[src/rtl/video_timing_pkg.sv]
// Shared timing constants (640x480@60), TMDS control-period codes and FSM/pattern helpers
// for the video timing controller.
package video_timing_pkg;

  localparam int H_ACTIVE_640 = 640;
  localparam int H_FP_640     = 16;
  localparam int H_SYNC_640   = 96;
  localparam int H_BP_640     = 48;
  localparam int V_ACTIVE_480 = 480;
  localparam int V_FP_480     = 10;
  localparam int V_SYNC_480   = 2;
  localparam int V_BP_480     = 33;

  // TMDS control-period symbols indexed by {c1,c0}
  localparam logic [9:0] TMDS_CTL_00 = 10'b1101010100;
  localparam logic [9:0] TMDS_CTL_01 = 10'b0010101011;
  localparam logic [9:0] TMDS_CTL_10 = 10'b0101010100;
  localparam logic [9:0] TMDS_CTL_11 = 10'b1010101011;

  typedef enum logic {
    ST_IDLE = 1'b0,
    ST_RUN  = 1'b1
  } vtc_state_e;

  // Colour-bar palette as {r,g,b}
  function automatic logic [23:0] bar_colour(input logic [2:0] idx);
    logic [23:0] c;
    case (idx)
      3'd0:    c = 24'hFFFFFF;
      3'd1:    c = 24'hFFFF00;
      3'd2:    c = 24'h00FFFF;
      3'd3:    c = 24'h00FF00;
      3'd4:    c = 24'hFF00FF;
      3'd5:    c = 24'hFF0000;
      3'd6:    c = 24'h0000FF;
      default: c = 24'h000000;
    endcase
    return c;
  endfunction

endpackage

[src/rtl/video_timing_ctrl_sync_gen.sv]
// One timing axis: wrapping position counter plus next-position active/sync window flags,
// so the parent can register its outputs in the same cycle the counter updates.
module sync_gen #(
  parameter int ACTIVE = 640,
  parameter int FP     = 16,
  parameter int SYNC   = 96,
  parameter int BP     = 48
) (
  input  logic        clk_i,
  input  logic        rst_i,
  input  logic        run_i,
  input  logic        adv_i,
  output logic [11:0] count_o,
  output logic        last_o,
  output logic        act_nxt_o,
  output logic        sync_nxt_o
);

  localparam int TOTAL = ACTIVE + FP + SYNC + BP;
  localparam logic [11:0] LAST       = 12'(TOTAL - 1);
  localparam logic [12:0] ACT_END    = 13'(ACTIVE);
  localparam logic [12:0] SYNC_START = 13'(ACTIVE + FP);
  localparam logic [12:0] SYNC_END   = 13'(ACTIVE + FP + SYNC);

  logic [11:0] count_q, count_d;

  assign last_o  = (count_q == LAST);
  assign count_o = count_q;

  always_comb begin
    count_d = count_q;
    if (!run_i) begin
      count_d = 12'd0;
    end else if (adv_i) begin
      count_d = last_o ? 12'd0 : count_q + 12'd1;
    end else begin
      count_d = count_q;
    end
  end

  assign act_nxt_o  = ({1'b0, count_d} < ACT_END);
  assign sync_nxt_o = ({1'b0, count_d} >= SYNC_START) && ({1'b0, count_d} < SYNC_END);

  always_ff @(posedge clk_i) begin
    if (rst_i) begin
      count_q <= 12'd0;
    end else begin
      count_q <= count_d;
    end
  end

endmodule

[src/rtl/video_timing_ctrl.sv]
// Video timing controller: IDLE/RUN frame sequencer with registered, zero-skew sync/active/count
// outputs. Optional colour-bar pattern outputs are built when VTC_PATTERN_EN is defined.
module video_timing_ctrl
  import video_timing_pkg::*;
#(
  parameter int   H_ACTIVE = H_ACTIVE_640,
  parameter int   H_FP     = H_FP_640,
  parameter int   H_SYNC   = H_SYNC_640,
  parameter int   H_BP     = H_BP_640,
  parameter int   V_ACTIVE = V_ACTIVE_480,
  parameter int   V_FP     = V_FP_480,
  parameter int   V_SYNC   = V_SYNC_480,
  parameter int   V_BP     = V_BP_480,
  parameter logic SYNC_POL = 1'b0
) (
  input  logic        pixel_clk,
  input  logic        rst,
  input  logic        enable,
  output logic        hsync,
  output logic        vsync,
  output logic        active,
  output logic [1:0]  ctl0,
  output logic [11:0] hcount,
  output logic [11:0] vcount,
  output logic        frame_start,
`ifdef VTC_PATTERN_EN
  output logic [7:0]  pat_r,
  output logic [7:0]  pat_g,
  output logic [7:0]  pat_b,
`endif
  output logic        busy
);

  vtc_state_e state_q;
  logic h_last, v_last, h_act_nxt, v_act_nxt, h_sync_nxt, v_sync_nxt;
  logic run_d, act_d, hsync_d, vsync_d, frame_last, h_adv, v_adv;
  logic hsync_q, vsync_q, active_q, frame_start_q, busy_q;
  logic [1:0] ctl0_q;

  assign frame_last = h_last & v_last;
  assign h_adv      = (state_q == ST_RUN);
  assign v_adv      = h_adv & h_last;

  // A frame in flight always runs to its last pixel; enable is only consulted there or in IDLE.
  always_comb begin
    run_d = 1'b0;
    if (rst) begin
      run_d = 1'b0;
    end else begin
      case (state_q)
        ST_IDLE: run_d = enable;
        ST_RUN:  run_d = enable | ~frame_last;
        default: run_d = 1'b0;
      endcase
    end
  end

  assign act_d   = run_d & h_act_nxt & v_act_nxt;
  assign hsync_d = (run_d & h_sync_nxt) ? SYNC_POL : ~SYNC_POL;
  assign vsync_d = (run_d & v_sync_nxt) ? SYNC_POL : ~SYNC_POL;

  sync_gen #(.ACTIVE(H_ACTIVE), .FP(H_FP), .SYNC(H_SYNC), .BP(H_BP)) u_hgen (
    .clk_i(pixel_clk), .rst_i(rst), .run_i(run_d), .adv_i(h_adv),
    .count_o(hcount), .last_o(h_last), .act_nxt_o(h_act_nxt), .sync_nxt_o(h_sync_nxt)
  );

  sync_gen #(.ACTIVE(V_ACTIVE), .FP(V_FP), .SYNC(V_SYNC), .BP(V_BP)) u_vgen (
    .clk_i(pixel_clk), .rst_i(rst), .run_i(run_d), .adv_i(v_adv),
    .count_o(vcount), .last_o(v_last), .act_nxt_o(v_act_nxt), .sync_nxt_o(v_sync_nxt)
  );

  always_ff @(posedge pixel_clk) begin
    if (rst) begin
      state_q       <= ST_IDLE;
      busy_q        <= 1'b0;
      active_q      <= 1'b0;
      hsync_q       <= ~SYNC_POL;
      vsync_q       <= ~SYNC_POL;
      ctl0_q        <= {~SYNC_POL, ~SYNC_POL};
      frame_start_q <= 1'b0;
    end else begin
      state_q       <= run_d ? ST_RUN : ST_IDLE;
      busy_q        <= run_d;
      active_q      <= act_d;
      hsync_q       <= hsync_d;
      vsync_q       <= vsync_d;
      ctl0_q        <= {vsync_d, hsync_d};
      frame_start_q <= run_d & ((state_q == ST_IDLE) | frame_last);
    end
  end

  assign hsync       = hsync_q;
  assign vsync       = vsync_q;
  assign active      = active_q;
  assign ctl0        = ctl0_q;
  assign frame_start = frame_start_q;
  assign busy        = busy_q;

`ifdef VTC_PATTERN_EN
  localparam int BAR_W = (H_ACTIVE / 8 > 0) ? H_ACTIVE / 8 : 1;
  logic [11:0] h_nxt_d, bar_d;
  logic [2:0]  bar_idx_d;
  logic [23:0] pat_q;

  // Bar index is derived from the next hcount so the pattern register lines up with active.
  always_comb begin
    h_nxt_d = 12'd0;
    if (state_q == ST_RUN && !h_last) begin
      h_nxt_d = hcount + 12'd1;
    end else begin
      h_nxt_d = 12'd0;
    end
    bar_d     = h_nxt_d / 12'(BAR_W);
    bar_idx_d = (bar_d > 12'd7) ? 3'd7 : bar_d[2:0];
  end

  always_ff @(posedge pixel_clk) begin
    if (rst) begin
      pat_q <= 24'd0;
    end else begin
      pat_q <= act_d ? bar_colour(bar_idx_d) : 24'd0;
    end
  end

  assign pat_r = pat_q[23:16];
  assign pat_g = pat_q[15:8];
  assign pat_b = pat_q[7:0];
`endif

endmodule

[config.mk]
export PLATFORM = ihp-sg13g2
export DESIGN_NAME = video_timing_ctrl
export DESIGN_NICKNAME = d
export VERILOG_FILES = /design/src/rtl/video_timing_pkg.sv /design/src/rtl/video_timing_ctrl_sync_gen.sv /design/src/rtl/video_timing_ctrl.sv
export SDC_FILE = /design/constraint.sdc
export NUM_CORES = 1
export LEC_CHECK = 0
export BUFFER_PORTS_ARGS = -buffer_cell sg13g2_buf_2
export CORE_UTILIZATION = 35
export DETAILED_ROUTE_END_ITERATION = 16
export GPL_TIMING_DRIVEN = 0
export PLACE_DENSITY = 0.53
export SLEW_MARGIN = 20
export SYNTH_ARGS = -nofsm -noshare
export SYNTH_HDL_FRONTEND = slang
export SYNTH_SLANG_ARGS = --single-unit
[constraint.sdc]
create_clock -name pixel_clk -period 4.3 [get_ports pixel_clk]
set_input_delay 0.215 -clock pixel_clk [delete_from_list [all_inputs] [get_ports pixel_clk]]
set_output_delay 0.215 -clock pixel_clk [all_outputs]
set_load 0.005 [all_outputs]
# Word-level counts from Yosys, hierarchy flattened
# Cells that the tools add are included.
op_classes:
  n_addsub: 2
  multipliers: 0
  div_mod_pow: 0
  magnitude_cmp: 6
  eq_ne: 2
  shift: 0
  mux: 11
  n_bitwise: 11
  n_reduce_logical: 2
ops:
  columns: ["operator", "count"]
  rows:
  - ["12-bit two-way mux", 6]
  - ["12-bit by 1-bit adder with 12-bit output (second input constant)", 2]
  - ["12-bit by 10-bit == test with 1-bit output (second input constant)", 2]
  - ["12-bit by 10-bit less-than comparator with 1-bit output (second input constant)", 2]
  - ["12-bit by 9-bit less-than comparator with 1-bit output (second input constant)", 2]
  - ["12-bit by 10-bit greater-or-equal comparator with 1-bit output (second input constant)", 1]
  - ["12-bit by 9-bit greater-or-equal comparator with 1-bit output (second input constant)", 1]
  - ["1-bit AND", 7]
  - ["1-bit two-way mux", 4]
  - ["1-bit logical AND", 2]
  - ["1-bit NOT", 2]
  - ["1-bit OR", 2]
  - ["1-bit one-hot mux with 2 select lines", 1]
totals:
  ff_bits: 32
  latchBits: 0
  ram_bits: 0
  rom_bits: 0
  in_bits: 3
  output_inout_bits: 31
  word_cells: 43
  n_memories: 0

# Logic depth before layout (Yosys ltp)
# Gate-level depths: netlist (run 1).
depth:
  depth_word: 11
  depth_mapped: 8

# By module
# Synthesis (run 1) repeated with hierarchy kept, for this count alone.
unflattened:
  cells_unflattened: 177
  area_unflattened_um2: 2943.0
modules_own_cells:
  columns: ["module", "instances", "cells_each", "area_each_um2", "seq_area_each_um2"]
  rows:
  - ["sync_gen at u_hgen", 1, 87, 1360.8, 587.9]
  - ["sync_gen at u_vgen", 1, 69, 1181.2, 587.9]
  - ["video_timing_ctrl", 1, 21, 401.0, 244.9]

# Worst setup path before layout (run 1)
# No wires, ideal clock.
synth_path:
  path_type: "reg-to-reg"
  from: "register u_hgen.count_q[4], in the netlist u_hgen.count_o[4]"
  to: "register vsync_q, in the netlist vsync"
  setup_time_ns: 0.124
  t_arrival_ns: 1.252
  required_ns: 4.176
  setup_slack_ns: 2.924
  stages_incl_launch_ff: 7
  path_buffers: 0
  synth_period_minus_slack_ns: 1.376
  cell_sequence: "dfrbpq_1 nor2b_2 nand4_1 nor3_2 xnor2_1 or3_2 or4_1"
synth_via:
  elab_chain_len: 11
  elab_cells_between_ends: 14
synth_rtl:
  columns: ["item", "line_no", "source"]
  rows:
  - ["start, declared", "video_timing_ctrl_sync_gen.sv:25", "logic [11:0] count_q, count_d;"]
  - ["start signal, assigned", "video_timing_ctrl_sync_gen.sv:48", "count_q <= count_d;"]
  - ["12-bit by 10-bit == test with 1-bit output *", "video_timing_ctrl_sync_gen.sv:27", "assign last_o = (count_q == LAST);"]
  - ["1-bit AND", "video_timing_ctrl.sv:40", "assign frame_last = h_last & v_last;"]
  - ["1-bit NOT", "video_timing_ctrl.sv:52", "ST_RUN: run_d = enable | ~frame_last;"]
  - ["1-bit OR", "video_timing_ctrl.sv:52", null]
  - ["1-bit one-hot mux with 2 select lines", "video_timing_ctrl.sv:50", "case (state_q)"]
  - ["1-bit two-way mux", "video_timing_ctrl.sv:47", "if (rst) begin"]
  - ["12-bit two-way mux", "video_timing_ctrl_sync_gen.sv:32", "if (!run_i) begin"]
  - ["12-bit by 9-bit greater-or-equal comparator with 1-bit output or 12-bit by 9-bit less-than comparator with 1-bit output (tied branches)", "video_timing_ctrl_sync_gen.sv:42", "assign sync_nxt_o = ({1'b0, count_d} >= SYNC_START) && ({1'b0, count_d} < SYNC_END);"]
  - ["1-bit logical AND", "video_timing_ctrl_sync_gen.sv:42", null]
  - ["1-bit AND *", "video_timing_ctrl.sv:60", "assign vsync_d = (run_d & v_sync_nxt) ? SYNC_POL : ~SYNC_POL;"]
  - ["1-bit two-way mux *", "video_timing_ctrl.sv:60", null]
  - ["end signal, assigned", "video_timing_ctrl.sv:78", "vsync_q <= ~SYNC_POL;"]
  - ["end signal, assigned", "video_timing_ctrl.sv:86", "vsync_q <= vsync_d;"]
  - ["end, declared", "video_timing_ctrl.sv:37", "logic hsync_q, vsync_q, active_q, frame_start_q, busy_q;"]
# Every way passes the cells marked *; elsewhere a longest branch is shown, timed or not.
# A chain may end at the register's enable or synchronous reset.

# Final worst setup path (run 1)
layout_path:
  from: "register u_vgen.count_q[0], in the netlist u_vgen.count_o[0]"
  to: "register u_hgen.count_q[9], in the netlist u_hgen.count_o[9]"
layout_via:
  elab_chain_len: 7
layout_rtl:
  columns: ["item", "line_no"]
  rows:
  - ["start, declared", "video_timing_ctrl_sync_gen.sv:25"]
  - ["start signal, assigned", "video_timing_ctrl_sync_gen.sv:48"]
  - ["12-bit by 10-bit == test with 1-bit output", "video_timing_ctrl_sync_gen.sv:27"]
  - ["1-bit AND", "video_timing_ctrl.sv:40"]
  - ["1-bit NOT", "video_timing_ctrl.sv:52"]
  - ["1-bit OR", "video_timing_ctrl.sv:52"]
  - ["1-bit one-hot mux with 2 select lines", "video_timing_ctrl.sv:50"]
  - ["1-bit two-way mux", "video_timing_ctrl.sv:47"]
  - ["12-bit two-way mux", "video_timing_ctrl_sync_gen.sv:32"]
# No other way between the ends.

==> results of run 1 <==
-- per-layer routing --
metal / share of wire / global-route usage / up-vias
Metal1: - / - / 748
Metal4: 0.00072 / 0 / 0
Metal2: 0.56 / 0.136 / 567
Metal3: 0.44 / 0.0824 / 2
Metal5: 0 / 0 / -
-- cell type report --
| type | instances | area (sq um) | share of cell area |
|---|---|---|---|
| Clock inverter | 3 | 16.3 | 0.00451 |
| Clock buffer | 9 | 131 | 0.0361 |
| Timing Repair Buffer | 36 | 321 | 0.0887 |
| Multi-Input combinational cell | 130 | 1410 | 0.388 |
| Inverter | 7 | 38.1 | 0.0105 |
| Tie cell | 29 | 210 | 0.0581 |
| Buffer | 7 | 76.2 | 0.0211 |
| Sequential cell | 29 | 1420 | 0.392 |
-- report_power, final --
part           internal (mW)  switching, mW  total, mW
sequential             0.365        0.00132      0.366
clock                 0.0783         0.0662      0.145
combinational        0.00523         0.0100     0.0153
total                  0.448         0.0776      0.526
-- synth_stat cells --
cell / instances / share of area
nor2b_1: 1 / 0.0031
and4_2: 2 / 0.011
buf_2: 1 / 0.0031
nand2_2: 1 / 0.0037
inv_1: 7 / 0.013
nor3_1: 4 / 0.012
nor4_1: 4 / 0.015
a21o_1: 1 / 0.0043
and4_1: 3 / 0.015
nor2_1: 30 / 0.074
or3_2: 2 / 0.0098
nor2b_2: 1 / 0.0043
mux2_2: 1 / 0.0068
tiehi: 1 / 0.0025
nand4_1: 9 / 0.033
a221oi_1: 2 / 0.0098
buf_1: 4 / 0.0098
buf_4: 1 / 0.0049
nand2b_1: 1 / 0.0031
a22oi_1: 1 / 0.0037
nor4_2: 2 / 0.015
xnor2_1: 10 / 0.049
a21oi_1: 3 / 0.0092
nand2_1: 12 / 0.030
or2_1: 4 / 0.012
dfrbpq_1: 29 / 0.48
nand3_1: 6 / 0.018
nand3b_1: 1 / 0.0043
and3_1: 3 / 0.013
xor2_1: 13 / 0.064
buf_8: 1 / 0.0080
mux2_1: 1 / 0.0062
o21ai_1: 3 / 0.0092
and2_1: 4 / 0.012
or4_1: 3 / 0.015
nor3_2: 2 / 0.011
-- registers in the layout (all words and copies together), names as in the netlist --
signal	cells
u_hgen.count_o	12
u_vgen.count_o	12
active	1
ctl0	1
frame_start	1
h_adv	1
vsync	1
-- kinds of logic after synthesis --
| logic type | Yosys count | synth area share |
|---|---|---|
| buffers and inverters | 14 | 0.0388 |
| xor gates and xnor gates | 23 | 0.113 |
| and+or+nand+nor | 95 | 0.314 |
| other | 1 | 0.00246 |
| DFF | 29 | 0.482 |
| muxes | 2 | 0.0129 |
| AOI/OAI and AO/OA | 10 | 0.0363 |
-- how the worst max path moves through the flow --
stage                                               to  depth (start not counted)  slack, ns                    startpoint
after floorplan                       vsync$_SDFF_PP1_                          6       2.92  u_hgen.count_o[4]$_SDFF_PP0_
after global placement               active$_SDFF_PP0_                          6       2.66  u_hgen.count_o[8]$_SDFF_PP0_
after detailed placement  u_hgen.count_o[8]$_SDFF_PP0_                          8       2.70  u_vgen.count_o[6]$_SDFF_PP0_
after CTS                 u_hgen.count_o[8]$_SDFF_PP0_                          8       2.68  u_vgen.count_o[6]$_SDFF_PP0_
after global routing      u_vgen.count_o[5]$_SDFF_PP0_                          8       2.49  u_vgen.count_o[0]$_SDFF_PP0_
final                     u_hgen.count_o[9]$_SDFF_PP0_                          8       2.68  u_vgen.count_o[0]$_SDFF_PP0_
-- through the flow --
stage	util	hold slack, ns
finish	0.457	0.376
global placement	0.435	0.358
CTS	0.457	0.362
detailed placement	0.438	0.362
floorplan	-	0.334
global route	0.457	0.386
-- worst reg2reg max path, stage by stage (launching register included) --
cell and delay, ns:
dfrbpq_1 0.25, nor4_1 0.18, nand4_1 0.24, nor4_1 0.23, or2_1 0.12, buf_2 0.08
buf_1 0.10, buf_1 0.20, nor3_1 0.09
==> flow_summary.toml, run 1 <==
[cells_and_area]
stdcell_count = 250
layout_common_cells = "34 x buf_2, 30 x nor2_1, 29 x dfrbpq_1, 29 x tiehi, 13 x xor2_1"
area.growth.synth_to_final_pct = 22.8
stdcell_area_sq_um = 3620
layout_commonest_cell = "buf_2"
drive_gt1_frac = 0.224
fin_nets = 252
antenna_cells = 0
filler_cell_count = 498

[sta]
finalSetupViolations = 0
grt_setup_unrepaired = "false"
fin_crit_sh = 0.376
clock_skew_ns = 0.00386
slew_violations = 0
fmax_mhz = 618
hold_violations = 0
finalSetupTns_ns = 0
fin_ws_ns = 2.68
slew_headroom = 0.860
drv_fanout = 0
layout_min_cycle_time_ns = 1.62
worst_pin_slew_ns = 0.351

[die]
die_w_um = 127
tap_cells = 0
ios = 34
dieArea_sq_um = 16100
initial_core_util = 0.372
die_y_um = 127
core_area_sq_um = 7930
num_rows = 23

[critical_path]
start_kind = "flip-flop"
worstPathMaxFanout = 8
cpLargestDelayFamily = "simple AND/OR/NAND/NOR gates"
critPathBufInv = 3
endpoint_kind = "flip-flop"
path_cells = "nor4_1 > nand4_1 > nor4_1 > or2_1 > buf_2 > buf_1 > buf_1 > nor3_1"
r2r-end = "u_hgen.count_o[9]$_SDFF_PP0_"
r2r_cells = 8
r2r_start = "u_vgen.count_o[0]$_SDFF_PP0_"
reg2reg_setup_slack_ns = 2.68
cpPeakStageDelay_ns = 0.25
slowest_stage = "dfrbpq_1"
worstPathRequired_ns = 4.39
arrival_ns = 1.71
crit_type = "flip-flop to flip-flop"

[clock_tree]
htreeDepth = 3
cts_buffers = 9
cts_resized = 0
cts_buffer_depth = 2
cts_tree = "built"
cts-root-buf = "buf_4"
ctsHoldBuffers = 0
insertion_delay_ns = 0.22
clkSinkCount = 29
post-cts-setup-buffers = 0
clk_pin_slew_ns = 0.04

[power]
peakVddDrop_v = 0.00173
power.density_nw_per_um2 = 145
finalPower_mw = 0.526
leakage_nw = 280

[drt]
firstDrtPassIters = 4
avgRoutedWirePerCell_um = 22.3
antenna_left = 0
drt-initial-drc-count = 67
wl_metal2_um = 3120
viasPerCell = 5.27
wl_metal4_um = 4
vias = 1317
wirelength_um = 5580
metal3_length_um = 2460
route.detailed.drc = 0

[synthesis]
synth-seq-cells = 29
yosysSeqAreaShare = 0.482
avgSynthCellArea_sq_um = 16.9
synth_area_sq_um = 2950
syn_inst = 174
netlist-cell-type-count = 36
ys.warnings.count = 1

[grt]
track_usage = 0.0530
gr-total-overflow = 0
grt_pass1_wl_um = 9060
grt_max_degree = 9
antenna_found_initial = 0
first_global_vias = 1413

[flow_run]
cap_violations = 0

[worst_hold_path]
hp-start = "u_hgen.count_o[2]$_SDFF_PP0_"
hold_path_end = "u_hgen.count_o[2]$_SDFF_PP0_"
hp-class = "flip-flop to flip-flop"
hold_depth = 2

[place]
pre_cts_ws_ns = 2.70
portBuffers = 33
place_hpwl_um = 4330
placedCellCount = 238
placed_cell_area_sq_um = 3470
routabilityCongestion = 0.499

[status]
status = "finished clean"
(Power assumes the default switching activity.)
==> inputs of run 2 (changes only) <==
--- a/config.mk
+++ b/config.mk
@@ -9,7 +9,7 @@
 export CORE_UTILIZATION = 35
 export DETAILED_ROUTE_END_ITERATION = 16
 export GPL_TIMING_DRIVEN = 0
-export PLACE_DENSITY = 0.53
+export PLACE_DENSITY = 0.55
 export SLEW_MARGIN = 20
 export SYNTH_ARGS = -nofsm -noshare
 export SYNTH_HDL_FRONTEND = slang
==> constraint.sdc (replaced) <==
create_clock -name pixel_clk -period 1.4 [get_ports pixel_clk]
set_input_delay 0.07 -clock pixel_clk [delete_from_list [all_inputs] [get_ports pixel_clk]]
set_output_delay 0.07 -clock pixel_clk [all_outputs]
set_load 0.005 [all_outputs]
==> run 2 against run 1 <==
  * Critical path depth down 1
  * Wire length up 4.4%
  * Non-clock buffer count up 21
  * Total power rose to 3.1 times the previous value
  * Cell count up 8.4%
  * Die area unchanged
  * Sequential power rose to 3.1 times the previous value
  * Global-route usage up 0.15 points
  * Critical path type unchanged
  * Largest power group unchanged
==> flow_summary.toml, run 2 (synthesized netlist as in run 1, its figures left out) <==
[critical_path]
start_kind = "flip-flop"
worstPathRequired_ns = 1.50
endpoint_kind = "flip-flop"
crit_type = "flip-flop to flip-flop"
arrival_ns = 1.44
worstPathMaxFanout = 5

[cells_and_area]
drive_gt1_frac = 0.314
stdcell_area_sq_um = 3900
fin_nets = 273
antenna_cells = 0
layout_commonest_cell = "buf_2"
layout_common_cells = "40 x buf_2, 30 x nor2_1, 29 x tiehi, 18 x buf_1, 15 x dfrbpq_2"
area.growth.synth_to_final_pct = 32.2
filler_cell_count = 481
final_util = 0.492

[sta]
hold_violations = 0
worst_pin_slew_ns = 0.366
finalSetupViolations = 0
slew_headroom = 0.854
drv_fanout = 0
slew_violations = 0
clock_skew_ns = 0.00779
fin_ws_ns = 0.0648
fmax_mhz = 749
finalSetupTns_ns = 0
fin_crit_sh = 0.954
layout_min_cycle_time_ns = 1.34

[power]
peakVddDrop_v = 0.00374
power.density_nw_per_um2 = 419
leakage_nw = 267

[grt]
grt_max_degree = 9
gr-total-overflow = 0
antenna_found_initial = 0
first_global_vias = 1474
grt_pass1_wl_um = 9230
track_usage = 0.0546

[place]
portBuffers = 33
routabilityCongestion = 0.455
place_hpwl_um = 4300
placed_cell_area_sq_um = 3470
pre_cts_ws_ns = -0.229

[status]
status = "finished clean"

[flow_run]
cap_violations = 0

[die]
die_y_um = 127
tap_cells = 0
num_rows = 23
dieArea_sq_um = 16100
die_w_um = 127
initial_core_util = 0.372
ios = 34
core_area_sq_um = 7930

[clock_tree]
cts_buffer_depth = 2
clkSinkCount = 29
insertion_delay_ns = 0.23
clk_pin_slew_ns = 0.04
cts-root-buf = "buf_4"
htreeDepth = 3
cts_tree = "built"
cts_buffers = 9

[drt]
route.detailed.drc = 0
firstDrtPassIters = 4
drt-initial-drc-count = 76
avgRoutedWirePerCell_um = 21.5
vias = 1415
viasPerCell = 5.22
antenna_left = 0
wirelength_um = 5830

[worst_hold_path]
hp-class = "input pin to flip-flop"
[run 2: cell count changes in the layout (fill, tap and decap cells not counted), sizes merged]
cell	change
buf	+21
[run 2: final timing paths]
path                                      from                           end  slack [ns]  cells past startpoint
hold reg to reg   u_hgen.count_o[2]$_SDFF_PP0_  u_hgen.count_o[2]$_SDFF_PP0_        0.35                      2
setup reg to reg  u_hgen.count_o[4]$_SDFF_PP0_              vsync$_SDFF_PP1_        0.06                      7
hold / removal                             rst  u_hgen.count_o[5]$_SDFF_PP0_        0.22                      4
setup / recovery  u_hgen.count_o[4]$_SDFF_PP0_              vsync$_SDFF_PP1_        0.06                      7
[run 2: routing by layer]
metal / GRT usage / routed length [um]
Metal5: 0 / 0
Metal4: 0.000594 / 56
Metal3: 0.0812 / 2450
Metal2: 0.144 / 3320
[run 2: power by group]
group / switching [mW] / internal (mW)
Sequential: 0.00324 / 1.12
Clock: 0.206 / 0.241
Combinational: 0.0332 / 0.0251
[run 2: layout make-up]
class,count,area [sq um],share of cell area
Buffer,7,79.8,0.0205
Clock buffer,9,131,0.0335
Clock inverter,3,16.3,0.00419
Inverter,7,38.1,0.00978
Multi-Input combinational cell,130,1450,0.371
Sequential cell,29,1450,0.372
Tie cell,29,210,0.0540
Timing Repair Buffer,57,528,0.135
[run 2: critical path, cell delays in order, from the launching register on]
cell      delay, ns
dfrbpq_2       0.21
nor2b_2        0.14
nand4_1        0.13
buf_4          0.12
nor3_2         0.11
xnor2_1        0.11
or3_2          0.20
or4_1          0.19
[run 2: metrics by stage]
stage	power, mW	hold slack, ns	cells
finish	1.63	0.219	271
global route	1.70	0.228	271
CTS	1.64	0.202	258
detailed placement	1.18	0.292	238
global placement	1.18	0.292	235
floorplan	1.16	0.225	202
[run 2: timing repair]
action / 4_1_cts / 5_1_grt
resized for setup: 13 / 18
endpoints found under the setup margin: 25 / 26
setup buffers: 8 / 13
hold buffers: 0 / 0
pin swaps: 6 / 16
==> inputs of run 3 (changes only) <==
--- a/config.mk
+++ b/config.mk
@@ -5,10 +5,13 @@
 export SDC_FILE = /design/constraint.sdc
 export NUM_CORES = 1
 export LEC_CHECK = 0
+export ABC_AREA = 1
 export BUFFER_PORTS_ARGS = -buffer_cell sg13g2_buf_2
 export CORE_UTILIZATION = 35
+export CTS_BUF_LIST = sg13g2_buf_8
 export DETAILED_ROUTE_END_ITERATION = 16
 export GPL_TIMING_DRIVEN = 0
+export HOLD_SLACK_MARGIN = 0.06
 export PLACE_DENSITY = 0.55
 export SLEW_MARGIN = 20
 export SYNTH_ARGS = -nofsm -noshare
==> run 3 against run 2 <==
  * The run now ends with negative setup slack unresolved
  * Critical endpoint unchanged
  * Synthesized cell count up 20%
  * Sequential share of layout area down 3.5 points
  * Final area up 9.9%
  * Non-clock buffer count up 24
  * Combinational power up 33%
  * First-iteration DRC count up 37%
  * Area after synthesis up 0.12%
  * Cell count up 25%
  * Via count up 11%
  * Clock skew down 0.0030 ns
  * Core utilization up 4.9 points
  * Global-route usage up 0.41 points
  * Highest routed layer is now Metal5
==> flow_summary.toml, run 3 <==
[critical_path]
r2r_start = "u_hgen.count_o[2]$_SDFF_PP0_"
endpoint_kind = "flip-flop"
crit_type = "flip-flop to flip-flop"
worstPathMaxFanout = 4
r2r-end = "vsync$_SDFF_PP1_"
start_kind = "flip-flop"
r2r_cells = 12
arrival_ns = 1.64
reg2reg_setup_slack_ns = -0.18
worstPathRequired_ns = 1.46

[cells_and_area]
layout_commonest_cell = "buf_1"
drive_gt1_frac = 0.340
stdcell_area_sq_um = 4280
layout_common_cells = "47 x buf_1, 38 x buf_2, 35 x inv_1, 29 x tiehi, 25 x nor2_1"
area.growth.synth_to_final_pct = 45.1
filler_cell_count = 485
stdcell_count = 338
final_util = 0.540
fin_nets = 336
antenna_cells = 0

[synthesis]
synth_area_leaders = "dfrbpq_1 48%, nand2_1 8.1%, nor2_1 8.1%"
synth-main-ff-cell = "dfrbpq_1"
yosysTopAreaCellShare = 0.481
synth_area_leader_cell = "dfrbpq_1"
synth_area_sq_um = 2950
synth_top_cells_by_count = "33 x nand2_1, 33 x nor2_1, 29 x dfrbpq_1, 29 x inv_1, 16 x nand3_1"
ys.warnings.count = 1
synth-seq-cells = 29
syn_inst = 209
netlist-cell-type-count = 26
avgSynthCellArea_sq_um = 14.1
yosysSeqAreaShare = 0.481

[power]
peakVddDrop_v = 0.00537
finalPower_mw = 1.96
leakage_nw = 245
power.density_nw_per_um2 = 457

[die]
num_rows = 23
ios = 34
initial_core_util = 0.372
die_y_um = 127
dieArea_sq_um = 16100
core_area_sq_um = 7930
tap_cells = 0
die_w_um = 127

[grt]
first_global_vias = 1677
grt_max_degree = 9
grt_pass1_wl_um = 9940
gr-total-overflow = 0
antenna_found_initial = 0
track_usage = 0.0587

[clock_tree]
cts_buffers = 9
clk_pin_slew_ns = 0.03
insertion_delay_ns = 0.17
cts_tree = "built"
htreeDepth = 3
clkSinkCount = 29
ctsHoldBuffers = 0
cts-root-buf = "buf_8"
cts_buffer_depth = 2

[drt]
route.detailed.drc = 0
metal3_length_um = 2590
wl_metal2_um = 3490
wirelength_um = 6180
drt-initial-drc-count = 104
viasPerCell = 4.67
antenna_left = 0
avgRoutedWirePerCell_um = 18.3
firstDrtPassIters = 4
vias = 1577
wl_metal4_um = 89

[sta]
clock_skew_ns = 0.00478
drv_fanout = 0
worst_pin_slew_ns = 0.190
fmax_mhz = 634
layout_min_cycle_time_ns = 1.58
slew_violations = 0
grt_setup_unrepaired = "true"
finalSetupViolations = 8
fin_ws_ns = -0.176
hold_ws_ns = 0.222
slew_headroom = 0.924
fin_crit_sh = 1.13
hold_violations = 0

[place]
portBuffers = 33
routabilityCongestion = 0.471
placedCellCount = 272
placed_cell_area_sq_um = 3480
place_hpwl_um = 4280

[status]
violations = "negative setup slack"
status = "finished, violations left"

[worst_hold_path]
hp-start = "rst"
hold_path_end = "ctl0[0]$_SDFF_PP1_"
hp-class = "input pin to flip-flop"
hold_depth = 5

[flow_run]
cap_violations = 0
-- run 3: cell types whose count changed after synthesis, moves of 6 or more --
cell / change
inv_1: +22
nand2_1: +21
nand2_2: +7
nand3_1: +10
nand4_1: -6
nor3_1: +6
xor2_1: -13
-- run 3: final cells by class --
type / instances / area, sq um / share of cell area
repair buffers: 85 / 748 / 0.175
flip-flops and latches: 29 / 1440 / 0.336
inverters: 32 / 185 / 0.0432
clock inverters: 7 / 38.1 / 0.00890
multi-input cells: 144 / 1430 / 0.333
plain buffers: 3 / 21.8 / 0.00508
tie cells: 29 / 210 / 0.0492
clock buffers: 9 / 212 / 0.0496
-- run 3: logic make-up after synthesis --
kind of cell,Yosys count,synth area share
other,1,0.00246
AOI/OAI and AO/OA,8,0.0264
buffers and inverters,35,0.0695
xor gates and xnor gates,5,0.0246
and+or+nand+nor,131,0.396
DFF,29,0.481
-- run 3: repair_timing --
item,4_1_cts,5_1_grt
setup buffers,43,11
gates resized for setup,22,21
pin swaps,25,16
endpoints found under the setup margin,22,14
-- run 3: worst max path at each step --
stage               cells past startpoint                    startpoint                end  slack, ns
floorplan                              13  u_hgen.count_o[2]$_SDFF_PP0_  active$_SDFF_PP0_      -0.08
global placement                       11  u_hgen.count_o[2]$_SDFF_PP0_  active$_SDFF_PP0_      -0.37
detailed placement                     17  u_hgen.count_o[9]$_SDFF_PP0_  active$_SDFF_PP0_      -0.43
CTS                                    12  u_hgen.count_o[1]$_SDFF_PP0_  active$_SDFF_PP0_      -0.16
global route                           13  u_hgen.count_o[2]$_SDFF_PP0_  active$_SDFF_PP0_      -0.32
finish                                 12  u_hgen.count_o[2]$_SDFF_PP0_   vsync$_SDFF_PP1_      -0.18
-- run 3: critical path, cell delays in order, from the launching register on --
cell and delay (ns):
dfrbpq_2 0.19, nand2_2 0.07, nor3_2 0.13, buf_2 0.12
nand4_1 0.10, buf_2 0.11, nor3_2 0.12, buf_1 0.11
xnor2_1 0.10, nand2_1 0.07, nor4_1 0.17, and2_1 0.15
nand2_2 0.04
-- run 3: report_power, final --
part / switching [mW] / internal, mW / total, mW
clock network: 0.267 / 0.485 / 0.753
registers: 0.00211 / 1.13 / 1.13
logic: 0.0437 / 0.0337 / 0.0775
total: 0.313 / 1.64 / 1.96
-- run 3: through the flow --
step / TNS [ns] / setup slack (ns)
finish: -0.617 / -0.176
global route: -1.95 / -0.323
detailed placement: -3.06 / -0.428
global placement: -1.84 / -0.368
CTS: -0.581 / -0.162
floorplan: -0.144 / -0.0751
-- run 3: layer usage --
| layer | GRT usage | share of wire |
|---|---|---|
| Metal4 | 0 | 0.014 |
| Metal3 | 0.0880 | 0.42 |
| Metal5 | 0 | 0.0015 |
| Metal2 | 0.155 | 0.57 |
